File: config.mk
export PLATFORM = asap7
export DESIGN_NAME = contador_sched
export DESIGN_NICKNAME = d
export VERILOG_FILES = /design/src/rtl/contador_sched.sv
export SDC_FILE = /design/constraint.sdc
export NUM_CORES = 1
export LEC_CHECK = 0
export BUFFER_PORTS_ARGS = -buffer_cell BUFx2_ASAP7_75t_R
export CAP_MARGIN = 0
export CORE_MARGIN = 0.75
export CORE_UTILIZATION = 52
export CORNER = BC
export CTS_CLUSTER_DIAMETER = 50
export DETAILED_ROUTE_END_ITERATION = 8
export PLACE_DENSITY = 0.83
export SLEW_MARGIN = 20
export SYNTH_ARGS = -nofsm -noshare
export SYNTH_HDL_FRONTEND = slang
export SYNTH_SLANG_ARGS = --single-unit
export TNS_END_PERCENT = 20
File: constraint.sdc
# times in ps, capacitances in fF
create_clock -name clk -period 204 [get_ports clk]
set_input_delay 61.2 -clock clk [delete_from_list [all_inputs] [get_ports clk]]
set_output_delay 61.2 -clock clk [all_outputs]
set_load 3 [all_outputs]
File: src/rtl/contador_sched.sv
`default_nettype none
// ============================================================================
// Module   : contador_sched
// Purpose  : Round-robin scheduler sharing one WIDTH-bit up-counter between
//            two requesters, with grant/completion pulses and early abort.
// Revision : 1.0 - initial release
// ============================================================================
module contador_sched #(
    parameter int WIDTH = 4
) (
    input  logic             clk,
    input  logic             reset,
    input  logic             req0,
    input  logic [WIDTH-1:0] start0,
    input  logic [WIDTH-1:0] stop0,
    output logic             ack0,
    output logic             done0,
    input  logic             req1,
    input  logic [WIDTH-1:0] start1,
    input  logic [WIDTH-1:0] stop1,
    output logic             ack1,
    output logic             done1,
    input  logic             abort,
    output logic [WIDTH-1:0] contador,
    output logic             busy,
    output logic             owner,
    output logic             aborted
);

    typedef enum logic [1:0] {
        S_IDLE  = 2'd0,
        S_GRANT = 2'd1,
        S_RUN   = 2'd2,
        S_DONE  = 2'd3
    } state_t;

    state_t           r_state;
    state_t           w_next;
    logic [WIDTH-1:0] r_stop;
    logic             r_last;
    logic [WIDTH-1:0] w_cnt_next;
    logic [WIDTH-1:0] w_cnt_inc;
    logic             w_win;
    logic             w_load;
    logic             w_finish;
    logic             w_abort_hit;

    always_comb begin
        w_next      = r_state;
        w_cnt_next  = contador;
        w_cnt_inc   = contador + WIDTH'(1);
        w_load      = 1'b0;
        w_finish    = 1'b0;
        w_abort_hit = 1'b0;
        // On a tie the requester that did not own the counter last wins.
        w_win       = (req0 & req1) ? ~r_last : req1;

        case (r_state)
            S_IDLE: begin
                if (req0 | req1) begin
                    w_next     = S_GRANT;
                    w_load     = 1'b1;
                    w_cnt_next = w_win ? start1 : start0;
                end
            end
            S_GRANT, S_RUN: begin
                if (abort) begin
                    w_next      = S_DONE;
                    w_finish    = 1'b1;
                    w_abort_hit = 1'b1;
                end else if ((r_state == S_GRANT) && (contador == r_stop)) begin
                    w_next   = S_DONE;
                    w_finish = 1'b1;
                end else begin
                    // The grant cycle already counts as the first step of a run.
                    w_cnt_next = w_cnt_inc;
                    if (w_cnt_inc == r_stop) begin
                        w_next   = S_DONE;
                        w_finish = 1'b1;
                    end else begin
                        w_next = S_RUN;
                    end
                end
            end
            S_DONE: begin
                w_next = S_IDLE;
            end
            default: begin
                w_next = S_IDLE;
            end
        endcase
    end

    always_ff @(posedge clk) begin
        if (reset) begin
            r_state  <= S_IDLE;
            contador <= '0;
            r_stop   <= '0;
            r_last   <= 1'b1;
            owner    <= 1'b0;
            busy     <= 1'b0;
            ack0     <= 1'b0;
            ack1     <= 1'b0;
            done0    <= 1'b0;
            done1    <= 1'b0;
            aborted  <= 1'b0;
        end else begin
            r_state  <= w_next;
            contador <= w_cnt_next;
            busy     <= (w_next != S_IDLE);
            ack0     <= w_load & ~w_win;
            ack1     <= w_load &  w_win;
            done0    <= w_finish & ~owner;
            done1    <= w_finish &  owner;
            aborted  <= w_abort_hit;
            if (w_load) begin
                owner  <= w_win;
                r_last <= w_win;
                r_stop <= w_win ? stop1 : stop0;
            end
        end
    end

endmodule
`default_nettype wire

==> flow_summary.ini, run 1 <==
[grt]
grt_pass1_wl_microns = 428
grt_max_degree = 15
grt_util_all_layers = 0.0756
first_global_vias = 1075
globalRoute.totalOverflow = 0

[place]
numPortBuffers = 31
gp_congestion = 0.479
place_ws_ps = 5.65
dp_hpwl_microns = 212
place_area_sq_um = 18.1

[synthesis]
async_reset_ff_frac = 0
synthFlopType = DFFHQNx1
syn-cell-area_sq_um = 14.5
syn_area_per_cell_sq_um = 0.124
synth_largest_area_cell = DFFHQNx1
yosysTopAreaCellShare = 0.361
ys_seq_elements = 18
syn_inst = 117
synth_area_leaders = DFFHQNx1 (36%), AND2x2 (9.0%), OA21x2 (7.7%)
synth.distinct_cells = 24
syn-num-nets = 138
ys_seq_area_frac = 0.361
ys.warnings.count = 1

[pwr]
powerDensity_nw_per_um2 = 43800
vdd_drop_max_mv = 17.7
p_leak_nw = 11.4

[setup_path]
arrival_ps = 129
end_kind = output pin
ff2ff_path_depth = 6
cp_max_fo = 5
r2r_slack_ps = 24
slowest_stage = DFFHQNx1
crit_chain = BUFx3 > INVx1 > BUFx2
required_ps = 143
crit_path_start_kind = flip-flop
path_class = reg -> out
critPathMaxStageDelay_ps = 42

[routing]
wirelength_m2_microns = 94
drc = 0
routed_wl_microns = 248
vias_per_cell = 5.71
m4_length_microns = 17
avgRoutedWirePerCell_microns = 1.29
drtIter0Drc = 8
drt_pass1_iterations = 2
vias = 1097
wl_m3_microns = 120
ant_nets = 0

[clocking]
cts_hold_buf = 0
cts_sinks = 18
clk_pin_slew_worst_paths_ps = 23
cts_resized = 0
cts_buffer_depth = 2
cts_tree = built
clk_latency_ps = 33
cts_setup_buffers = 0
ctsHtreeMaxLevel = 1
cts-buffers-inserted = 3
cts-root-buf = BUFx2

[finish]
final_util = 0.686
syn_to_final_growth_pct = 26.8
diodes = 0
drive_gt1_frac = 0.526
stdcell_area_sq_um = 18.4
fin_nets = 176

[min_path]
whs_path_depth = 2
hp-class = in -> reg

[timing]
holdWs_ps = 35.9
fin_skew_ps = 2.52
slew_headroom = 0.799
fin_crit_sh = 0.935
setup_violations = 0
worst_slack_ps = 13.3
tns_ps = 0
finalCriticalPeriod_ps = 191
fmax_mhz = 5240
grt_setup_unrepaired = false
hold_viol_final = 0
worst_pin_slew_ps = 64.4
slew_violations = 0

[floorplan]
fp.dieH_microns = 6.79
io_pins = 32
core_sq_um = 26.9
dieArea_sq_um = 46.1
die_w_microns = 6.79
rows = 19
start_util = 0.541

[flow_run]
drv_cap = 0

[status]
status = finished clean
## power by group
part	internal, mW	total [mW]	switching [mW]	leakage [nW]
combinational	0.255	0.481	0.226	8.29
sequential	0.216	0.253	0.0367	2.89
clock	0.0317	0.0733	0.0415	0.217
total	0.503	0.807	0.304	11.4
## cell usage after synthesis (2+ instances only)
cell and count:
NOR2x1 5, OA211x2 7, OA21x2 11, XOR2x2 2, DFFHQNx1 18, AOI21x1 3, OAI21x1 4, OR3x1 2
INVx1 16, AND2x2 15, BUFx3 2, AND3x1 5, NAND2x1 5, AO21x1 9, XNOR2x2 4
## layout make-up
| type | count | area, sq um |
|---|---|---|
| Tap cell | 38 | 1.11 |
| Clock buffer | 4 | 0.335 |
| Timing Repair Buffer | 36 | 2.70 |
| Inverter | 16 | 0.700 |
| Multi-Input combinational cell | 80 | 8.34 |
| Sequential cell | 18 | 5.25 |
| Fill cell | 158 | 8.44 |
## final timing paths
| kind | startpoint | endpoint |
|---|---|---|
| worst max-delay path | contador[0] | contador[0] |
| worst min-delay path | reset | contador[3] |
| worst max register to register | r_state[0] | contador[3] |
| worst min register to register | owner | done0 |
## per-layer routing
metal  track usage  up-vias  part of all wire
M7               0        -                 0
M6               0        0                 0
M5          0.0382        0             0.060
M4          0.0116       20             0.069
M3           0.157       57              0.48
M2           0.160      558              0.38
M1               -      462                 -
## logic make-up after synthesis
| family | synth area share |
|---|---|
| xor gates and xnor gates | 0.0782 |
| and+or+nand+nor | 0.221 |
| AOI/OAI and AO/OA | 0.275 |
| DFF | 0.361 |
| buffers and inverters | 0.0652 |
## stage by stage
stage          std cells  power (mW)
5_1_grt              192       0.839
2_1_floorplan        117       0.653
3_3_place_gp         188       0.734
6_report             192       0.807
3_5_place_dp         188       0.741
4_1_cts              192       0.810
## flip-flops by register name (all words and copies together), names as in the netlist
| signal | count |
|---|---|
| r_last | 1 |
| ack1 | 1 |
| busy | 1 |
| r_state | 2 |
| done0 | 1 |
| ack0 | 1 |
| owner | 1 |
| r_stop | 4 |
| aborted | 1 |
| contador | 4 |
| done1 | 1 |
## worst max-delay path: cells and delay by family, from the launching register on
family                 cells  cell delay [ps]
DFF                        1               42
buffers and inverters      3               53
## layout by cell type (no fill, tap or decap)
master | synthesis | layout
AND2x2 | 15 | 15
AND3x1 | 5 | 5
AND4x1 | 1 | 1
AO21x1 | 9 | 9
AO221x1 | 1 | 1
AO22x1 | 1 | 1
AOI211x1 | 1 | 1
AOI21x1 | 3 | 3
BUFx2 | 1 | 34
BUFx3 | 2 | 5
BUFx4f | 0 | 1
DFFHQNx1 | 18 | 18
INVx1 | 16 | 16
NAND2x1 | 5 | 5
NOR2x1 | 5 | 5
OA211x2 | 7 | 7
OA21x2 | 11 | 11
OAI21x1 | 4 | 4
OR2x2 | 1 | 1
OR2x4 | 1 | 1
OR3x1 | 2 | 2
OR4x1 | 1 | 1
XNOR2x1 | 1 | 1
XNOR2x2 | 4 | 4
XOR2x2 | 2 | 2
Note: power is estimated with default switching activity, not from simulation.
==> run 2, diff against run 1 <==
ABC_AREA = 1   (was default)
CORE_UTILIZATION = 53   (was 52)
PLACE_DENSITY = 0.84   (was 0.83)
==> flow_summary.ini, run 2 <==
[synthesis]
synth_largest_area_cell = DFFHQNx1
syn_inst = 123
synth.distinct_cells = 24
synth_common_cells = INVx1 (20), DFFHQNx1 (18), NOR2x1 (13)
ys.warnings.count = 1
synth_area_leaders = DFFHQNx1 (34%), XOR2x2 (8.3%), OAI21x1 (7.5%)
yosysTopAreaCellShare = 0.338
ys_seq_elements = 18
async_reset_ff_frac = 0
synth_most_common_cell = INVx1
syn-num-nets = 144
syn-cell-area_sq_um = 15.5
syn_area_per_cell_sq_um = 0.126
synthFlopType = DFFHQNx1
ys_seq_area_frac = 0.338

[routing]
drt_pass1_iterations = 3
vias = 1096
avgRoutedWirePerCell_microns = 1.36
drc = 0
drtIter0Drc = 38
routed_wl_microns = 270
ant_nets = 0
vias_per_cell = 5.54

[finish]
multi_input_area_sq_um = 8.94
final_common_cell = BUFx2
diodes = 0
final_cell_mix = BUFx2 (34), INVx1 (20), DFFHQNx1 (18)
syn_to_final_growth_pct = 25.5
reg_top3 = contador x4, r_stop x4, r_state x2
n_fill_cell = 155
drive_gt1_frac = 0.419
fin_nets = 182
seqCellArea_sq_um = 5.25
final_cells = 198

[setup_path]
path_class = reg -> out
r2r_slack_ps = 29
reg2reg_to = contador[2]
end_kind = output pin
ff2ff_path_depth = 7
required_ps = 143
cp_max_fo = 4
rr_startpoint = contador[0]
cp-startpoint = contador[0]
crit_path_start_kind = flip-flop
arrival_ps = 128
crit_end = contador[0]

[grt]
first_global_vias = 1157
use_m3 = 0.148
grt_util_all_layers = 0.0751
grt.busiest_layer = M2
grt_max_degree = 11
globalRoute.totalOverflow = 0
grt_pass1_wl_microns = 467
m4_usage = 0.0268
gr-usage-m2 = 0.159

[clocking]
cts-buffers-inserted = 3
cts_sinks = 18
cts_hold_buf = 0
cts-root-buf = BUFx2
cts_resized = 0
cts_tree = built
clk_latency_ps = 34
ctsHtreeMaxLevel = 1
cts_buffer_depth = 2
cts_setup_buffers = 0
clk_pin_slew_worst_paths_ps = 25

[pwr]
vdd_drop_max_mv = 19.2
p_leak_nw = 11.3
powerDensity_nw_per_um2 = 44300

[place]
gp_congestion = 0.488
dp_hpwl_microns = 234
dp_cells = 194
numPortBuffers = 31

[floorplan]
rows = 19
fp.dieH_microns = 6.91
start_util = 0.561
io_pins = 32
dieArea_sq_um = 47.8
die_w_microns = 6.91
core_sq_um = 27.7

[flow_run]
drv_cap = 0

[timing]
worst_pin_slew_ps = 62.2
fin_crit_sh = 0.927
fin_skew_ps = 2.57
setup_violations = 0
grt_setup_unrepaired = false
holdWs_ps = 34.6
finalCriticalPeriod_ps = 189
hold_viol_final = 0
slew_violations = 0
tns_ps = 0
fmax_mhz = 5290
slew_headroom = 0.806

[min_path]
hp-class = in -> reg

[status]
status = finished clean
run 2: cell count changes after synthesis, moves of 4 or more:
cell and delta:
AND2x2 -13, INVx1 +4, INVx2 +4, NAND2x1 +5, NOR2x1 +8, NOR2x2 +5
OA211x2 -7, OA21x2 -8, OAI21x1 +6, XOR2x2 +6
run 2: kinds of logic (layout without fill, tap and decap cells):
group | after synthesis | in the layout | synth area share
xor gates and xnor gates | 9 | 9 | 0.0930
AOI/OAI and AO/OA | 31 | 31 | 0.229
buffers and inverters | 27 | 64 | 0.0864
DFF | 18 | 18 | 0.338
and+or+nand+nor | 38 | 38 | 0.254
run 2: power by group:
group          total, mW  internal, mW  switching [mW]
Clock             0.0770        0.0318          0.0452
Sequential         0.254         0.212          0.0425
Combinational      0.533         0.237           0.296
run 2: layer usage:
layer / up-vias / wire [microns]
M6: 0 / 0
M5: 0 / 15
M2: 547 / 102
M7: - / 0
M4: 23 / 24
M1: 459 / -
M3: 67 / 128
run 2: how the worst min path moves through the flow:
stage / startpoint / end / slack (ps) / cells past startpoint
after global routing: reset / busy / 34 / 2
after floorplan: owner / done1 / 40 / 1
after global placement: owner / done1 / 41 / 1
final: reset / busy / 35 / 2
after CTS: reset / busy / 35 / 2
after detailed placement: owner / done1 / 41 / 1
run 2: final cells by class:
type                       instances  area share
tap                               38      0.0568
sequential                        18       0.269
multi-input combinational         78       0.458
inverter                          25      0.0613
timing repair buffer              35       0.137
clock buffer                       4      0.0172
run 2: per-stage QoR:
| stage | total power, mW | util | setup slack, ps | area (sq um) |
|---|---|---|---|---|
| final | 0.864 | 0.704 | 14.8 | 19.5 |
| after global routing | 0.899 | 0.704 | 9.96 | 19.5 |
| after CTS | 0.867 | 0.704 | 14.8 | 19.5 |
| after detailed placement | 0.795 | 0.692 | 6.91 | 19.2 |
| after global placement | 0.787 | 0.692 | 12.7 | 19.2 |
| after floorplan | 0.710 | - | 23.3 | 15.5 |
run 2: worst max-delay path, stage by stage (launching register included):
cell      delay, ps
DFFHQNx1         51
INVx1            21
BUFx2            21
==> run 3, diff against run 2 <==
BUFFER_PORTS_ARGS = default   (was -buffer_cell BUFx2_ASAP7_75t_R)
DONT_BUFFER_PORTS = 1   (was default)
PLACE_DENSITY = 0.74   (was 0.84)
==> flow_summary.ini, run 3 (same netlist as run 2, synthesis figures left out) <==
[clocking]
cts_hold_buf = 0
clk_pin_slew_worst_paths_ps = 23
ctsHtreeMaxLevel = 1
cts_tree = built
cts-buffers-inserted = 3
cts_setup_buffers = 0
clk_latency_ps = 33
cts_sinks = 18
cts-root-buf = BUFx2
cts_buffer_depth = 2
cts_resized = 0

[timing]
hold_viol_final = 0
grt_setup_unrepaired = false
finalCriticalPeriod_ps = 177
tns_ps = 0
fin_crit_sh = 0.869
fmax_mhz = 5640
worst_pin_slew_ps = 72.6
slew_headroom = 0.773
slew_violations = 0
setup_violations = 0
fin_skew_ps = 2.58
worst_slack_ps = 26.7

[setup_path]
end_kind = flip-flop
cp_top_family = flip-flops
crit_path_start_kind = flip-flop
slowest_stage = DFFHQNx1
cp_num_buf_inv = 1
required_ps = 231
critPathMaxStageDelay_ps = 51
crit_path_frequent_cell = AOI21x1
path_class = reg -> reg
crit_chain = NAND2x2 > AOI21x1 > INVx4 > AOI21x1 > AND2x2 > NOR2x2
cp_max_fo = 7
arrival_ps = 204

[grt]
grt_max_degree = 11
grt_pass1_wl_microns = 416
globalRoute.totalOverflow = 0
first_global_vias = 956
grt_util_all_layers = 0.0678

[finish]
reg_top3 = contador x4, r_stop x4, r_state x2
n_fill_cell = 153
final_common_cell = INVx1
drive_gt1_frac = 0.268
final_cell_mix = INVx1 (20), DFFHQNx1 (18), NOR2x1 (13)
syn_to_final_growth_pct = 9.48
multi_input_area_sq_um = 8.94
seqCellArea_sq_um = 5.25
fin_nets = 149
diodes = 0

[routing]
drc = 0
avgRoutedWirePerCell_microns = 1.47
drt_pass1_iterations = 2
ant_nets = 0
vias = 925
routed_wl_microns = 242
drtIter0Drc = 1
vias_per_cell = 5.61

[floorplan]
die_w_microns = 6.91
rows = 19
fp.dieH_microns = 6.91
core_sq_um = 27.7
io_pins = 32
dieArea_sq_um = 47.8
start_util = 0.561

[pwr]
total_power_uw = 809
powerDensity_nw_per_um2 = 47600
p_leak_nw = 9.57
vdd_drop_max_mv = 18.4

[place]
numPortBuffers = 0
place_ws_ps = 14.7
gp_congestion = 0.482
dp_hpwl_microns = 207

[min_path]
hp-class = in -> reg

[status]
status = finished clean

[flow_run]
drv_cap = 0
## run 3: cell types whose count changed in the layout (fill, tap and decap cells not counted), sizes merged
cell / before / now
BUF: 39 / 6
## run 3: report_power, final
part	internal (mW)	switching [mW]	leakage (nW)
registers	0.212	0.0416	2.89
clock network	0.0318	0.0430	0.217
logic	0.201	0.280	6.47
## run 3: area by class of cell
cell class | instances | area share
multi-input combinational | 78 | 0.526
sequential | 18 | 0.309
inverter | 25 | 0.0703
tap | 38 | 0.0652
clock buffer | 4 | 0.0197
timing repair buffer | 2 | 0.0103
## run 3: final timing paths
check                  start          end  slack [ps]  cells after the start
setup / recovery  r_state[0]  contador[2]          27                      6
hold / removal         reset         busy          20                      1
setup reg to reg  r_state[0]  contador[2]          27                      6
hold reg to reg        owner        done1          40                      1
## run 3: through the flow
| step | instance area, sq um | utilization | hold WS [ps] | instances |
|---|---|---|---|---|
| after floorplan | 15.5 | - | 39.8 | 123 |
| after global placement | 16.7 | 0.602 | 40.6 | 161 |
| after detailed placement | 16.7 | 0.602 | 40.7 | 161 |
| after CTS | 17.0 | 0.614 | 20.1 | 165 |
| after global routing | 17.0 | 0.614 | 18.5 | 165 |
| final | 17.0 | 0.614 | 20.4 | 165 |
## run 3: routing by layer
metal / vias up / track usage / share of wire / routed length (microns)
M1: 393 / - / - / -
M2: 457 / 0.145 / 0.39 / 95
M3: 51 / 0.120 / 0.42 / 102
M4: 24 / 0.0363 / 0.11 / 26
M5: 0 / 0.0339 / 0.074 / 18
M6: 0 / 0 / 0 / 0
M7: - / 0 / 0 / 0
